`src/rtl/dmem_access_ctrl_if.sv`:
```
// Data-memory request/acknowledge bus between the MEM-stage controller and the memory.
// master: the access controller; slave: the data memory.
interface dmem_access_ctrl_if;
    logic        mem_req;
    logic        mem_we;
    logic [31:0] mem_addr;
    logic [31:0] mem_wdata;
    logic        mem_ack;
    logic [31:0] mem_rdata;

    modport master (
        output mem_req,
        output mem_we,
        output mem_addr,
        output mem_wdata,
        input  mem_ack,
        input  mem_rdata
    );

    modport slave (
        input  mem_req,
        input  mem_we,
        input  mem_addr,
        input  mem_wdata,
        output mem_ack,
        output mem_rdata
    );
endinterface

```
`src/rtl/dmem_access_ctrl.sv`:
```
// MEM-stage data-memory access controller.
// Runs each load/store from EX/MEM over a req/ack bus and stalls the upstream pipeline
// until the access completes. Optional BUSY timeout is enabled by defining DMEM_TIMEOUT_EN.
module dmem_access_ctrl #(
    parameter int unsigned TIMEOUT_CYCLES = 64
) (
    input  logic                       clk_i,
    input  logic                       rst_i,
    input  logic [1:0]                 M_i,
    input  logic [31:0]                DMaddr_i,
    input  logic [31:0]                DMdata_i,
    dmem_access_ctrl_if.master         mem,
    output logic                       stall_o,
    output logic [31:0]                RDdata_o,
    output logic                       misalign_o,
    output logic                       timeout_o
);

    typedef enum logic [1:0] {StIdle, StBusy, StDone} state_e;

    state_e      state_q, state_d;
    logic        req_q, req_d;
    logic        we_q, we_d;
    logic [31:0] addr_q, addr_d;
    logic [31:0] wdata_q, wdata_d;
    logic [31:0] rdata_q, rdata_d;
    logic        misalign_q, misalign_d;
    logic        access;
    logic        expire;

    assign access = (M_i != 2'b00);

`ifdef DMEM_TIMEOUT_EN
    logic [31:0] cnt_q, cnt_d;
    logic        timeout_q, timeout_d;

    // Expiry is the BUSY cycle whose increment would reach TIMEOUT_CYCLES; ack wins.
    assign expire = (state_q == StBusy) && !mem.mem_ack &&
                    ((cnt_q + 32'd1) == 32'(TIMEOUT_CYCLES));

    // BUSY-cycle counter, cleared on entry to BUSY.
    always_comb begin
        cnt_d = cnt_q;
        if (state_q == StIdle && access) begin
            cnt_d = 32'd0;
        end else if (state_q == StBusy && !mem.mem_ack) begin
            cnt_d = cnt_q + 32'd1;
        end
    end

    // Sticky timeout flag.
    always_comb begin
        timeout_d = timeout_q;
        if (expire) begin
            timeout_d = 1'b1;
        end
    end

    // Timeout state registers.
    always_ff @(posedge clk_i) begin
        if (rst_i) begin
            cnt_q     <= 32'd0;
            timeout_q <= 1'b0;
        end else begin
            cnt_q     <= cnt_d;
            timeout_q <= timeout_d;
        end
    end

    assign timeout_o = timeout_q;
`else
    logic unused_timeout_cycles;
    assign unused_timeout_cycles = ^TIMEOUT_CYCLES;
    assign expire    = 1'b0;
    assign timeout_o = 1'b0;
`endif

    // FSM state register.
    always_ff @(posedge clk_i) begin
        if (rst_i) begin
            state_q <= StIdle;
        end else begin
            state_q <= state_d;
        end
    end

    // FSM next state; DONE never looks at M_i since EX/MEM still holds the finished access.
    always_comb begin
        state_d = state_q;
        case (state_q)
            StIdle:  if (access) state_d = StBusy;
            StBusy:  if (mem.mem_ack || expire) state_d = StDone;
            StDone:  state_d = StIdle;
            default: state_d = StIdle;
        endcase
    end

    // Bus and result register next values.
    always_comb begin
        req_d      = req_q;
        we_d       = we_q;
        addr_d     = addr_q;
        wdata_d    = wdata_q;
        rdata_d    = rdata_q;
        misalign_d = misalign_q;
        case (state_q)
            StIdle: begin
                if (access) begin
                    req_d   = 1'b1;
                    we_d    = M_i[0];  // write wins when both bits are set
                    addr_d  = {DMaddr_i[31:2], 2'b00};
                    wdata_d = DMdata_i;
                    if (DMaddr_i[1:0] != 2'b00) begin
                        misalign_d = 1'b1;
                    end
                end
            end
            StBusy: begin
                if (mem.mem_ack) begin
                    req_d = 1'b0;
                    if (!we_q) begin
                        rdata_d = mem.mem_rdata;
                    end
                end else if (expire) begin
                    req_d = 1'b0;
                    if (!we_q) begin
                        rdata_d = 32'hDEADBEEF;
                    end
                end
            end
            default: ;
        endcase
    end

    // Bus and result registers.
    always_ff @(posedge clk_i) begin
        if (rst_i) begin
            req_q      <= 1'b0;
            we_q       <= 1'b0;
            addr_q     <= 32'd0;
            wdata_q    <= 32'd0;
            rdata_q    <= 32'd0;
            misalign_q <= 1'b0;
        end else begin
            req_q      <= req_d;
            we_q       <= we_d;
            addr_q     <= addr_d;
            wdata_q    <= wdata_d;
            rdata_q    <= rdata_d;
            misalign_q <= misalign_d;
        end
    end

    // FSM outputs: stall is combinational so the access is held from its first cycle.
    always_comb begin
        stall_o = 1'b0;
        case (state_q)
            StIdle:  stall_o = access;
            StBusy:  stall_o = 1'b1;
            default: stall_o = 1'b0;
        endcase
    end

    assign mem.mem_req   = req_q;
    assign mem.mem_we    = we_q;
    assign mem.mem_addr  = addr_q;
    assign mem.mem_wdata = wdata_q;
    assign RDdata_o      = rdata_q;
    assign misalign_o    = misalign_q;

endmodule
```
`src/flat_wrapper.sv`:
```
// flat-port wrapper written by rule: the top's interface ports become plain ports
module dmem_access_ctrl_flat 
#(
    parameter int unsigned TIMEOUT_CYCLES = 64
)
  (clk_i, rst_i, M_i, DMaddr_i, DMdata_i, stall_o, RDdata_o, misalign_o, timeout_o, mem_mem_req, mem_mem_we, mem_mem_addr, mem_mem_wdata, mem_mem_ack, mem_mem_rdata);
  dmem_access_ctrl_if mem_i ();
  input  logic clk_i;
  input  logic rst_i;
  input  logic [1:0] M_i;
  input  logic [31:0] DMaddr_i;
  input  logic [31:0] DMdata_i;
  output logic stall_o;
  output logic [31:0] RDdata_o;
  output logic misalign_o;
  output logic timeout_o;
  output wire logic [$bits(mem_i.mem_req)-1:0] mem_mem_req;
  output wire logic [$bits(mem_i.mem_we)-1:0] mem_mem_we;
  output wire logic [$bits(mem_i.mem_addr)-1:0] mem_mem_addr;
  output wire logic [$bits(mem_i.mem_wdata)-1:0] mem_mem_wdata;
  input wire logic [$bits(mem_i.mem_ack)-1:0] mem_mem_ack;
  input wire logic [$bits(mem_i.mem_rdata)-1:0] mem_mem_rdata;
  assign mem_mem_req = mem_i.mem_req;
  assign mem_mem_we = mem_i.mem_we;
  assign mem_mem_addr = mem_i.mem_addr;
  assign mem_mem_wdata = mem_i.mem_wdata;
  assign mem_i.mem_ack = mem_mem_ack;
  assign mem_i.mem_rdata = mem_mem_rdata;
  dmem_access_ctrl #(.TIMEOUT_CYCLES(TIMEOUT_CYCLES)) u_core (.clk_i(clk_i), .rst_i(rst_i), .M_i(M_i), .DMaddr_i(DMaddr_i), .DMdata_i(DMdata_i), .mem(mem_i), .stall_o(stall_o), .RDdata_o(RDdata_o), .misalign_o(misalign_o), .timeout_o(timeout_o));
endmodule
```
`config.mk`:
```
export PLATFORM = asap7
export DESIGN_NAME = dmem_access_ctrl_flat
export DESIGN_NICKNAME = d
export VERILOG_FILES = /design/src/rtl/dmem_access_ctrl_if.sv /design/src/rtl/dmem_access_ctrl.sv /design/src/flat_wrapper.sv
export SDC_FILE = /design/constraint.sdc
export NUM_CORES = 1
export LEC_CHECK = 0
export ABC_AREA = 1
export ABC_CLOCK_PERIOD_IN_PS = 262
export BUFFER_PORTS_ARGS = -buffer_cell BUFx2_ASAP7_75t_R
export CAP_MARGIN = 20
export CORE_AREA = 1 1 13.6 13.8
export CORNER = TC
export DETAILED_ROUTE_END_ITERATION = 16
export DIE_AREA = 0 0 14.6 14.8
export GPL_TIMING_DRIVEN = 1
export HOLD_SLACK_MARGIN = 2.0
export PLACE_DENSITY = 0.79
export SLEW_MARGIN = 10
export SYNTH_ARGS = -nofsm -noshare
export SYNTH_HDL_FRONTEND = slang
export SYNTH_SLANG_ARGS = --single-unit
```
`constraint.sdc`:
```
# times in ps, capacitances in fF
create_clock -name clk_i -period 262 [get_ports clk_i]
set_input_delay 52.4 -clock clk_i [delete_from_list [all_inputs] [get_ports clk_i]]
set_output_delay 52.4 -clock clk_i [all_outputs]
set_load 1 [all_outputs]
```
==> results of run 1 <==
## layout by cell type, fill, tap and decap left out, drive strengths merged
cell type,n
BUF,242
AO21,2
OA21,2
INV,105
AND3,2
NOR3,1
OAI21,33
NAND3,33
DFFHQN,99
NAND2,125
NOR2,4
AOI21,95
TIELO,3
AND2,1
## repair_timing
| action | CTS | global route |
|---|---|---|
| setup endpoints to repair | 2 | 39 |
| pin swaps | 1 | 0 |
| gates resized for setup | 1 | 11 |
| hold endpoints to repair | 0 | 11 |
| hold buffers | 0 | 11 |
| setup buffers | 2 | 0 |
## how the worst min path moves through the flow
stage,endpoint,from,slack [ps],depth (start not counted)
3_5_place_dp,u_core.misalign_o,u_core.misalign_o,54,1
6_report,u_core.mem.mem_wdata[17],DMdata_i[17],7,3
5_1_grt,u_core.mem.mem_wdata[23],DMdata_i[23],2,3
3_3_place_gp,u_core.misalign_o,u_core.misalign_o,54,1
4_1_cts,u_core.mem.mem_addr[3],DMaddr_i[3],4,3
2_1_floorplan,u_core.misalign_o,u_core.misalign_o,52,1
## worst max-delay path: stages, from the launching register on
cell,delay (ps)
DFFHQNx1_ASAP7_75t_R,71
INVx1_ASAP7_75t_R,30
AO21x1_ASAP7_75t_R,29
BUFx2_ASAP7_75t_R,20
## layer usage
layer / global-route usage (%) / wire (um)
M7: 0 / 0
M6: 0 / 0
M5: 4.19 / 95
M4: 3.65 / 160
M3: 16.0 / 683
M2: 17.8 / 540
## layout make-up
type | instances | share of cell area (%)
Clock buffer | 13 | 1.70
Clock inverter | 3 | 0.245
Inverter | 102 | 5.06
Multi-Input combinational cell | 298 | 37.1
Sequential cell | 99 | 32.3
Tap cell | 94 | 3.07
Tie cell | 3 | 0.147
Timing Repair Buffer | 229 | 20.3
## logic make-up (layout without fill, tap and decap cells)
| kind of cell | count (synthesis) | count (layout) | share of synthesized area [%] |
|---|---|---|---|
| other cells | 1 | 3 | 0.0629 |
| flops | 99 | 99 | 41.5 |
| buf+inv | 142 | 347 | 11.6 |
| compound gates | 132 | 132 | 22.0 |
| simple gates | 166 | 166 | 24.8 |
## Yosys cell counts (all sizes together)
master  count  share of area [%]
BUF        40                5.1
NAND3      33                7.8
OAI21      33                5.5
TIELO       1              0.063
NAND2     125                 16
AND2        1               0.13
AND3        2               0.25
AOI21      95                 16
NOR3        1               0.23
NOR2        4               0.59
OA21        2               0.29
DFFHQN     99                 42
AO21        2               0.25
INV       102                6.5
## stage by stage
stage               hold slack (ps)  utilization (%)
finish                         7.23             56.2
global route                   1.73             56.2
CTS                            4.08             55.3
detailed placement             54.3             54.1
global placement               54.1             54.1
floorplan                      51.9                -
## flip-flops by register name, summed over array words and instances, names as in the netlist
signal,flops
u_core.RDdata_o,32
u_core.misalign_o,1
u_core.state_q,2
u_core.mem.mem_wdata,32
u_core.mem.mem_req,1
u_core.mem.mem_addr,30
u_core.mem.mem_we,1
## power by group through the flow
stage	sequential [mW]	clock (mW)	combinational, mW
floorplan	0.515	0	0.177
global placement	0.515	0	0.256
detailed placement	0.516	0	0.259
CTS	0.497	0.264	0.261
global route	0.498	0.276	0.281
finish	0.496	0.258	0.266
==> results.txt, run 1 <==
----------------------------------------------------
[Outcome]
  Run status ... finished with violations
  Violations in the final reports ... negative setup slack

[Cells and area]
  Area Growth Syn to Fin ... 28.6%
  Proportion of layout cells with a drive suffix above 1 ... 35.5%
  Combined area of the multi-input logic cells ... 33.2 um^2
  Seq. cell area ... 28.9 um^2
  Diode insertion count for antenna repair ... 0
  Finished Cell Area ... 89.4 um^2
  Fillers ... 810
  Final cell count without fillers ... 841
  Net total in the final layout ... 843

[Critical path]
  Arrival time at the worst endpoint ... 215 ps
  Critical Path Sink ... stall_o
  Data required, critical path ... 210 ps
  Critical path startpoint ... u_core.state_q[0]
  Cell count of the worst reg-to-reg path ... 6
  Minimum setup slack among reg-to-reg paths ... 6 ps
  Startpoint kind of the worst setup timing path ... flip-flop
  Critical path start-end classification ... flip-flop to primary output
  Nature of the critical path endpoint ... primary output
  Maximum fanout count along the critical path ... 3
  Reg2Reg Capture Point ... u_core.mem.mem_wdata[10]
  Worst r2r src ... u_core.state_q[0]

[Clock network]
  Maximum level of the CTS H-tree ... 3
  Worst-case clock buffer depth ... 2
  Clock root buffer master ... BUFx4_ASAP7_75t_R
  Clock-pin slew on the worst setup and hold paths ... 30 ps
  Clock latency on the worst-skew pair ... 65 ps
  Number of clock buffers inserted by TritonCTS ... 9
  Clock tree from TritonCTS ... done
  Clk sinks ... 99

[Detailed routing]
  Mean routed wirelength per cell ... 1.76 um
  Post-route DRC violation count ... 0
  Post-route antenna net violation count ... 0
  Final wirelength ... 1480 um
  Violation count after the first detailed-routing iteration ... 96
  Vias per Instance ... 5.92
  Vias ... 4981
  Detailed Routing Iterations Pass 1 ... 2

[Pwr]
  Total power ... 1.02 mW
  Pwr per Cell Area ... 11400 nW/um^2
  Relative contribution of sequential cells to total power ... 48.6%
  Combinational share of power ... 26.1%
  Internal ... 702 uW
  Maximum resistive drop on vdd ... 2.86 mV
  Clock power frac ... 25.3%
  Switching pwr ... 319 uW
  Net switching share of the total power ... 31.2%
  Leakage power total ... 76.0 nW

[STA]
  Total Neg Setup Slack ... -5.47 ps
  Layout Skew ... 3.98 ps
  Slew Viols, Final ... 0
  Final setup margin ... -5.47 ps
  Final worst path period share ... 102%
  Relative slew slack ... 52.4%
  Fin crit period ... 267 ps
  Total setup violations reported at the end of the flow ... 1
  Final hold viol count ... 0
  F_max ... 3.74 GHz
  Worst slew pin tran ... 152 ps
  RSZ-0062 raised after global routing ... yes

[Die]
  Chip Height ... 14.8 um
  Die span in x ... 14.6 um
  Initial core utilization ... 43.7%
  Ports placed on the boundary ... 202
  Floorplan die area ... 216 um^2
  Placeable core area ... 159 um^2
  Cell row count ... 47

[Synthesis]
  Total standard cell area after synthesis ... 69.5 um^2
  Number of different library cells in the post-synthesis netlist ... 22
  Yosys Warn Count ... 1
  Synthesized area per cell ... 0.129 um^2
  Syn Inst Count ... 540
  Sequential share of the synthesized area ... 41.5%
  Number of flip-flops and latches in the synthesized netlist ... 99

[Placed design]
  Routability cong. ... 0.556
  Placed Area ... 86.0 um^2
  Cell Count Post-Placement ... 812
  Pre-CTS setup slack ... 20.0 ps
  Half-perimeter wire length of the detailed placement result ... 1150 um
  Buffers added on ports ... 198

[GRT]
  Wire length of the first global-routing pass ... 2340 um
  Residual overflow from global routing ... 0
  Via count of the first global-routing pass ... 5123
  Overall routing resource usage ... 8.46%
  Largest net degree at the start of global routing ... 63

[Job]
  Max-cap check violation count ... 0

[Worst hold path]
  Hold/Removal Path Class ... input pin to flip-flop

----------------------------------------------------
No activity file was read; power rests on OpenSTA's default activity.
==> run 2: changes to the inputs <==
==> constraint.sdc (replaced) <==
# times in ps, capacitances in fF
create_clock -name clk_i -period 262 [get_ports clk_i]
set_input_delay 13.1 -clock clk_i [delete_from_list [all_inputs] [get_ports clk_i]]
set_output_delay 13.1 -clock clk_i [all_outputs]
set_load 1 [all_outputs]
==> run 2 against run 1 <==
The run now ends clean. Wire length rose by 31%. Maximum frequency rose by 4.1%. Combinational power rose by 31%. Sequential power barely moved. Critical endpoint is now u_core.mem.mem_wdata[4]. Largest cell class is now buffers.
==> results.txt, run 2 (synthesis gave the netlist of run 1 again) <==
----------------------------------------------------
[Placed design]
  Placed Area ... 85.4 um^2 (-0.78%)
  Buffers added on ports ... 198 (unchanged)
  Pre-CTS setup slack ... 40.5 ps (+20.5 ps)
  Routability cong. ... 0.570 (+2.6%)
  Half-perimeter wire length of the detailed placement result ... 1120 um (-2.8%)
  Cell Count Post-Placement ... 809 (-0.37%)

[Die]
  Placeable core area ... 159 um^2 (unchanged)
  Cell row count ... 47 (unchanged)
  Die span in x ... 14.6 um (unchanged)
  Initial core utilization ... 43.7% (unchanged)
  Chip Height ... 14.8 um (unchanged)
  Ports placed on the boundary ... 202 (unchanged)
  Floorplan die area ... 216 um^2 (unchanged)

[STA]
  Fin crit period ... 257 ps (-10.5 ps)
  Final hold viol count ... 0 (unchanged)
  Layout Skew ... 5.59 ps (+1.60 ps)
  F_max ... 3.89 GHz (+4.1%)
  Final worst path period share ... 98.1% (-4.0 points)
  Total setup violations reported at the end of the flow ... 0 (-1)
  Relative slew slack ... 57.6% (+5.2 points)
  Worst slew pin tran ... 136 ps (-16.7 ps)
  Worst slack on hold paths ... 5.70 ps (-1.53 ps)
  Final setup margin ... 5.03 ps (+10.5 ps)
  Total Neg Setup Slack ... 0 ps (+5.47 ps)
  Slew Viols, Final ... 0 (unchanged)

[Cells and area]
  Most used cells in the layout excluding fill and tap cells ... BUFx2_ASAP7_75t_R (475), NAND2x1_ASAP7_75t_R (122), INVx1_ASAP7_75t_R (100)
  Most common cell after layout, fill and taps aside ... BUFx2_ASAP7_75t_R
  Proportion of layout cells with a drive suffix above 1 ... 51.5% (+16 points)
  Net total in the final layout ... 1110 (+32%)
  Area Growth Syn to Fin ... 56.6%
  Fillers ... 696 (-14%)
  Diode insertion count for antenna repair ... 0 (unchanged)
  Final cell count without fillers ... 1107 (+32%)
  Finished Cell Area ... 109 um^2 (+22%)

[Critical path]
  Critical path start-end classification ... flip-flop to flip-flop
  Maximum fanout count along the critical path ... 31 (+28)
  Arrival time at the worst endpoint ... 311 ps (+96 ps)
  Data required, critical path ... 316 ps (+107 ps)
  Series of cell instances along the critical path ... NAND2x2, NOR2x2, BUFx3, INVx3, BUFx10, NAND2x1, AOI21x1, BUFx2
  Total stage count of the critical path ... 8 (+5)
  Slowest CP cell ... DFFHQNx1_ASAP7_75t_R
  Startpoint kind of the worst setup timing path ... flip-flop
  Longest individual stage delay on the worst path ... 68 ps (-3 ps)
  WP buf/inv ... 4 (+2)
  Critical path startpoint ... u_core.state_q[0]
  Minimum setup slack among reg-to-reg paths ... 5 ps (about the same)
  Reg2Reg Capture Point ... u_core.mem.mem_wdata[4]
  Category of cells accounting for the largest share of critical-path delay ... buffers and inverters
  Critical Path Sink ... u_core.mem.mem_wdata[4]
  Cell count of the worst reg-to-reg path ... 8 (+2)
  Nature of the critical path endpoint ... flip-flop
  Worst r2r src ... u_core.state_q[0]

[Detailed routing]
  Detailed-routed wire length on M3 ... 995 um (+46%)
  Wire length the detailed router placed on M2 ... 606 um (+12%)
  Post-route DRC violation count ... 0 (unchanged)
  Post-route antenna net violation count ... 0 (unchanged)
  Uppermost layer routed ... M5
  Vias per Instance ... 5.85 (-1.2%)
  Vias ... 6479 (+30%)
  Mean routed wirelength per cell ... 1.75 um (-0.25%)
  Detailed Routing Iterations Pass 1 ... 4 (+2)
  Final wirelength ... 1940 um (+31%)
  Violation count after the first detailed-routing iteration ... 104 (+8.3%)
  M4 Routed Length ... 222 um (+39%)

[Worst hold path]
  Hold/Removal Path Class ... input pin to flip-flop

[Clock network]
  Clock tree from TritonCTS ... done
  Clock-pin slew on the worst setup and hold paths ... 30 ps (about the same)
  Clk sinks ... 99 (unchanged)
  Maximum level of the CTS H-tree ... 3 (unchanged)
  Clock root buffer master ... BUFx4_ASAP7_75t_R
  Worst-case clock buffer depth ... 2 (unchanged)
  Clock latency on the worst-skew pair ... 67 ps (+2 ps)
  Number of clock buffers inserted by TritonCTS ... 9 (unchanged)

[Pwr]
  Maximum resistive drop on vdd ... 4.62 mV (+61%)
  Pwr per Cell Area ... 10700 nW/um^2 (-6.7%)
  Leakage power total ... 96.9 nW (+27%)

[GRT]
  Largest net degree at the start of global routing ... 36 (-43%)
  Residual overflow from global routing ... 0 (unchanged)
  Overall routing resource usage ... 9.77% (+1.3 points)
  Wire length of the first global-routing pass ... 2700 um (+16%)
  Via count of the first global-routing pass ... 5888 (+15%)

[Outcome]
  Run status ... complete, no violations

[Job]
  Max-cap check violation count ... 0 (unchanged)

----------------------------------------------------
run 2: cell types whose count changed in the layout (fill, tap and decap cells not counted), moves of 2 or more:
cell	previous run	this run
BUFx10_ASAP7_75t_R	2	4
BUFx8_ASAP7_75t_R	0	2
BUFx2_ASAP7_75t_R	209	475
NAND2x1_ASAP7_75t_R	113	122
NAND2x2_ASAP7_75t_R	12	3
INVx3_ASAP7_75t_R	5	1
run 2: stage by stage:
step                      utilization (%)  power [mW]
after floorplan                         -       0.691
after global placement               53.7       0.764
after detailed placement             53.7       0.768
after CTS                            63.2        1.12
after global routing                 68.5        1.19
final                                68.5        1.16
run 2: worst reg2reg max path, delay by kind of cell, from the launching register on:
kind / cells / stage delay, ps
and+or+nand+nor: 3 / 73
DFF: 1 / 68
AOI/OAI and AO/OA: 1 / 15
buffers and inverters: 4 / 89
run 2: where the power goes:
group          leakage (nW)  total [mW]  internal, mW  switching [mW]
Clock                  3.08       0.315         0.164           0.151
Sequential             22.2       0.497         0.487         0.00978
Combinational          71.6       0.349         0.164           0.185
run 2: layout make-up:
| type | count | area [um^2] | share of cell area [%] |
|---|---|---|---|
| Timing Repair Buffer | 496 | 37.7 | 34.6 |
| Multi-Input combinational cell | 298 | 32.7 | 30.0 |
| Inverter | 102 | 4.51 | 4.14 |
| Sequential cell | 99 | 28.9 | 26.5 |
| Tie cell | 3 | 0.131 | 0.121 |
| Clock buffer | 14 | 2.14 | 1.97 |
| Clock inverter | 1 | 0.102 | 0.0938 |
| Tap cell | 94 | 2.74 | 2.52 |
run 2: how the worst min path moves through the flow:
stage	start	endpoint	depth (start not counted)
after floorplan	DMaddr_i[0]	u_core.misalign_o	2
after global placement	DMdata_i[21]	u_core.mem.mem_wdata[21]	3
after detailed placement	DMaddr_i[9]	u_core.mem.mem_addr[9]	3
after CTS	mem_mem_rdata[17]	u_core.RDdata_o[17]	3
after global routing	mem_mem_rdata[27]	u_core.RDdata_o[27]	5
final	mem_mem_rdata[27]	u_core.RDdata_o[27]	5
run 2: per-layer routing:
metal  GRT usage, %  vias up
M2             19.5     3313
M7                0        -
M4             4.15      129
M3             19.8      456
M5             4.21        0
M1                -     2581
M6                0        0
run 2: what timing repair did:
action                                 4_1_cts  5_1_grt
gates resized for setup                      4        3
hold buffers                               168      108
cloned                                       1        1
setup buffers                                3        2
setup endpoints to repair                    1        2
endpoints found under the hold margin       97       45
pin swaps                                    1        1
==> run 3: changes to the inputs <==
--- a/config.mk
+++ b/config.mk
@@ -9,10 +9,10 @@
 export ABC_CLOCK_PERIOD_IN_PS = 262
 export BUFFER_PORTS_ARGS = -buffer_cell BUFx2_ASAP7_75t_R
 export CAP_MARGIN = 20
-export CORE_AREA = 1 1 13.6 13.8
+export CORE_AREA = 1 1 13 14.4
 export CORNER = TC
 export DETAILED_ROUTE_END_ITERATION = 16
-export DIE_AREA = 0 0 14.6 14.8
+export DIE_AREA = 0 0 14 15.4
 export GPL_TIMING_DRIVEN = 1
 export HOLD_SLACK_MARGIN = 2.0
 export PLACE_DENSITY = 0.79
==> run 3 against run 2 <==
Global-route usage grew 0.59 points. Sequential cell count is the same. Critical path type unchanged. Non-clock buffer count grew 7. Largest power group unchanged.
==> results.txt, run 3 (synthesis gave the netlist of run 1 again) <==
----------------------------------------------------
[Outcome]
  Run status ... complete, no violations

[Detailed routing]
  Wire length the detailed router placed on M2 ... 638 um (+5.3%)
  Final wirelength ... 2000 um (+2.9%)
  Post-route antenna net violation count ... 0 (unchanged)
  M4 Routed Length ... 205 um (-7.7%)
  Detailed-routed wire length on M3 ... 1020 um (+2.5%)
  Detailed Routing Iterations Pass 1 ... 4 (unchanged)
  Post-route DRC violation count ... 0 (unchanged)
  Violation count after the first detailed-routing iteration ... 101 (-2.9%)
  Vias per Instance ... 5.94 (+1.4%)
  Vias ... 6637 (+2.4%)
  Mean routed wirelength per cell ... 1.79 um (+1.9%)

[Critical path]
  Data required, critical path ... 316 ps (about the same)
  Nature of the critical path endpoint ... flip-flop
  WP buf/inv ... 4 (unchanged)
  Category of cells accounting for the largest share of critical-path delay ... buffers and inverters
  Arrival time at the worst endpoint ... 311 ps (about the same)
  Startpoint kind of the worst setup timing path ... flip-flop
  Series of cell instances along the critical path ... NAND2x2, NOR2x2, BUFx24, BUFx3, NAND2x1, BUFx2, AOI21x1, BUFx2
  Critical path start-end classification ... flip-flop to flip-flop
  Worst path most repeated cell ... BUFx2_ASAP7_75t_R
  Slowest CP cell ... DFFHQNx1_ASAP7_75t_R
  Longest individual stage delay on the worst path ... 67 ps (about the same)
  Maximum fanout count along the critical path ... 14 (-55%)

[Placed design]
  Routability cong. ... 0.571 (+0.11%)
  Buffers added on ports ... 198 (unchanged)
  Pre-CTS setup slack ... 32.5 ps (-8.07 ps)
  Half-perimeter wire length of the detailed placement result ... 1130 um (+1.4%)

[Pwr]
  Total power ... 1.14 mW (-1.9%)
  Clock power frac ... 24.6% (-2.5 points)
  Combinational share of power ... 31.7% (+1.6 points)
  Internal ... 795 uW (-2.4%)
  Relative contribution of sequential cells to total power ... 43.7% (+0.9 points)
  Net switching share of the total power ... 30.2% (+0.34 points)
  Pwr per Cell Area ... 10400 nW/um^2 (-2.7%)
  Maximum resistive drop on vdd ... 4.74 mV (+2.7%)
  Leakage power total ... 97.9 nW (+1.0%)
  Switching pwr ... 343 uW (-0.80%)

[Cells and area]
  Most common cell after layout, fill and taps aside ... BUFx2_ASAP7_75t_R
  Proportion of layout cells with a drive suffix above 1 ... 51.8% (+0.23 points)
  Area Growth Syn to Fin ... 57.8%
  Combined area of the multi-input logic cells ... 32.6 um^2 (-0.36%)
  Seq. cell area ... 28.9 um^2 (unchanged)
  Net total in the final layout ... 1117 (+0.63%)
  Fillers ... 658 (-5.5%)
  Most used cells in the layout excluding fill and tap cells ... BUFx2_ASAP7_75t_R (479), NAND2x1_ASAP7_75t_R (124), INVx1_ASAP7_75t_R (99)
  Diode insertion count for antenna repair ... 0 (unchanged)

[Clock network]
  Clock-pin slew on the worst setup and hold paths ... 29 ps (about the same)
  Clock latency on the worst-skew pair ... 66 ps (about the same)
  Number of clock buffers inserted by TritonCTS ... 9 (unchanged)
  Clk sinks ... 99 (unchanged)
  Clock tree from TritonCTS ... done
  Maximum level of the CTS H-tree ... 3 (unchanged)
  Worst-case clock buffer depth ... 2 (unchanged)
  Clock root buffer master ... BUFx4_ASAP7_75t_R

[Job]
  Max-cap check violation count ... 0 (unchanged)

[Die]
  Chip Height ... 15.4 um (+4.1%)
  Placeable core area ... 158 um^2 (-0.69%)
  Cell row count ... 49 (+4.3%)
  Initial core utilization ... 44.0% (+0.30 points)
  Ports placed on the boundary ... 202 (unchanged)
  Die span in x ... 14 um (-4.1%)
  Floorplan die area ... 216 um^2 (-0.22%)

[STA]
  Relative slew slack ... 42.6% (-15 points)
  F_max ... 3.88 GHz (-0.17%)
  Layout Skew ... 4.56 ps (-1.02 ps)
  Total Neg Setup Slack ... 0 ps (unchanged)
  Final setup margin ... 4.59 ps (-0.438 ps)
  RSZ-0062 raised after global routing ... yes
  Worst slack on hold paths ... 5.92 ps (+0.218 ps)
  Fin crit period ... 257 ps (+0.438 ps)
  Worst slew pin tran ... 184 ps (+48.1 ps)
  Final hold viol count ... 0 (unchanged)
  Slew Viols, Final ... 0 (unchanged)
  Total setup violations reported at the end of the flow ... 0 (unchanged)
  Final worst path period share ... 98.2% (+0.17 points)

[Worst hold path]
  Hold/Removal Path Class ... input pin to flip-flop

[GRT]
  Via count of the first global-routing pass ... 6084 (+3.3%)
  Wire length of the first global-routing pass ... 2890 um (+7.1%)
  Overall routing resource usage ... 10.4% (+0.59 points)
  Largest net degree at the start of global routing ... 34 (-5.6%)
  Residual overflow from global routing ... 0 (unchanged)

----------------------------------------------------
[run 3: changes by cell type in the layout (fill, tap and decap cells not counted), sizes merged]
cell,before,now
INV,103,102
BUF,510,518
[run 3: through the flow]
step	cell area [um^2]	util, %	cells
4_1_cts	101	64.2	1007
5_1_grt	110	69.5	1118
2_1_floorplan	69.6	-	542
3_5_place_dp	85.8	54.3	816
6_report	110	69.5	1118
3_3_place_gp	85.8	54.3	816
[run 3: layer usage]
layer	vias to the layer above	share of wire, %	track usage (%)
M7	-	0	0
M4	132	10	4.12
M2	3454	32	20.3
M5	4	6.7	5.16
M1	2595	-	-
M6	2	0	0
M3	450	51	21.1
[run 3: cell type report]
cell class              count  share of cell area [%]
repair buffers            503                    35.4
multi-input cells         298                    29.7
flip-flops and latches     99                    26.3
inverters                 102                    4.13
well taps                  98                    2.61
clock buffers              15                    1.73
tie cells                   3                   0.120
[run 3: worst paths after layout]
kind                            depth (start not counted)  slack, ps                       to                 from
worst min-delay path                                    5          6      u_core.RDdata_o[31]    mem_mem_rdata[31]
worst min register to register                          3         63      u_core.RDdata_o[19]  u_core.RDdata_o[19]
worst max register to register                          8          5  u_core.mem.mem_wdata[1]    u_core.state_q[0]
worst max-delay path                                    8          5  u_core.mem.mem_wdata[1]    u_core.state_q[0]
[run 3: power by group through the flow]
stage          Sequential [mW]  Clock (mW)  Combinational, mW
3_5_place_dp             0.516           0              0.255
4_1_cts                  0.496       0.280              0.322
3_3_place_gp             0.515           0              0.252
5_1_grt                  0.498       0.295              0.376
6_report                 0.497       0.280              0.361
2_1_floorplan            0.515           0              0.177
[run 3: timing repair]
action / 4_1_cts / 5_1_grt
setup endpoints to repair: 1 / 10
hold buffers: 171 / 109
hold endpoints to repair: 97 / 44
resized for setup: 3 / 5
gates cloned: 2 / 0
pin swaps: 1 / 2
setup buffers: 3 / 2
[run 3: tightest hold or removal path: stages]
cell	delay, ps
BUFx2_ASAP7_75t_R	15
BUFx2_ASAP7_75t_R	17
BUFx2_ASAP7_75t_R	18
NAND3x1_ASAP7_75t_R	15
AOI21x1_ASAP7_75t_R	10
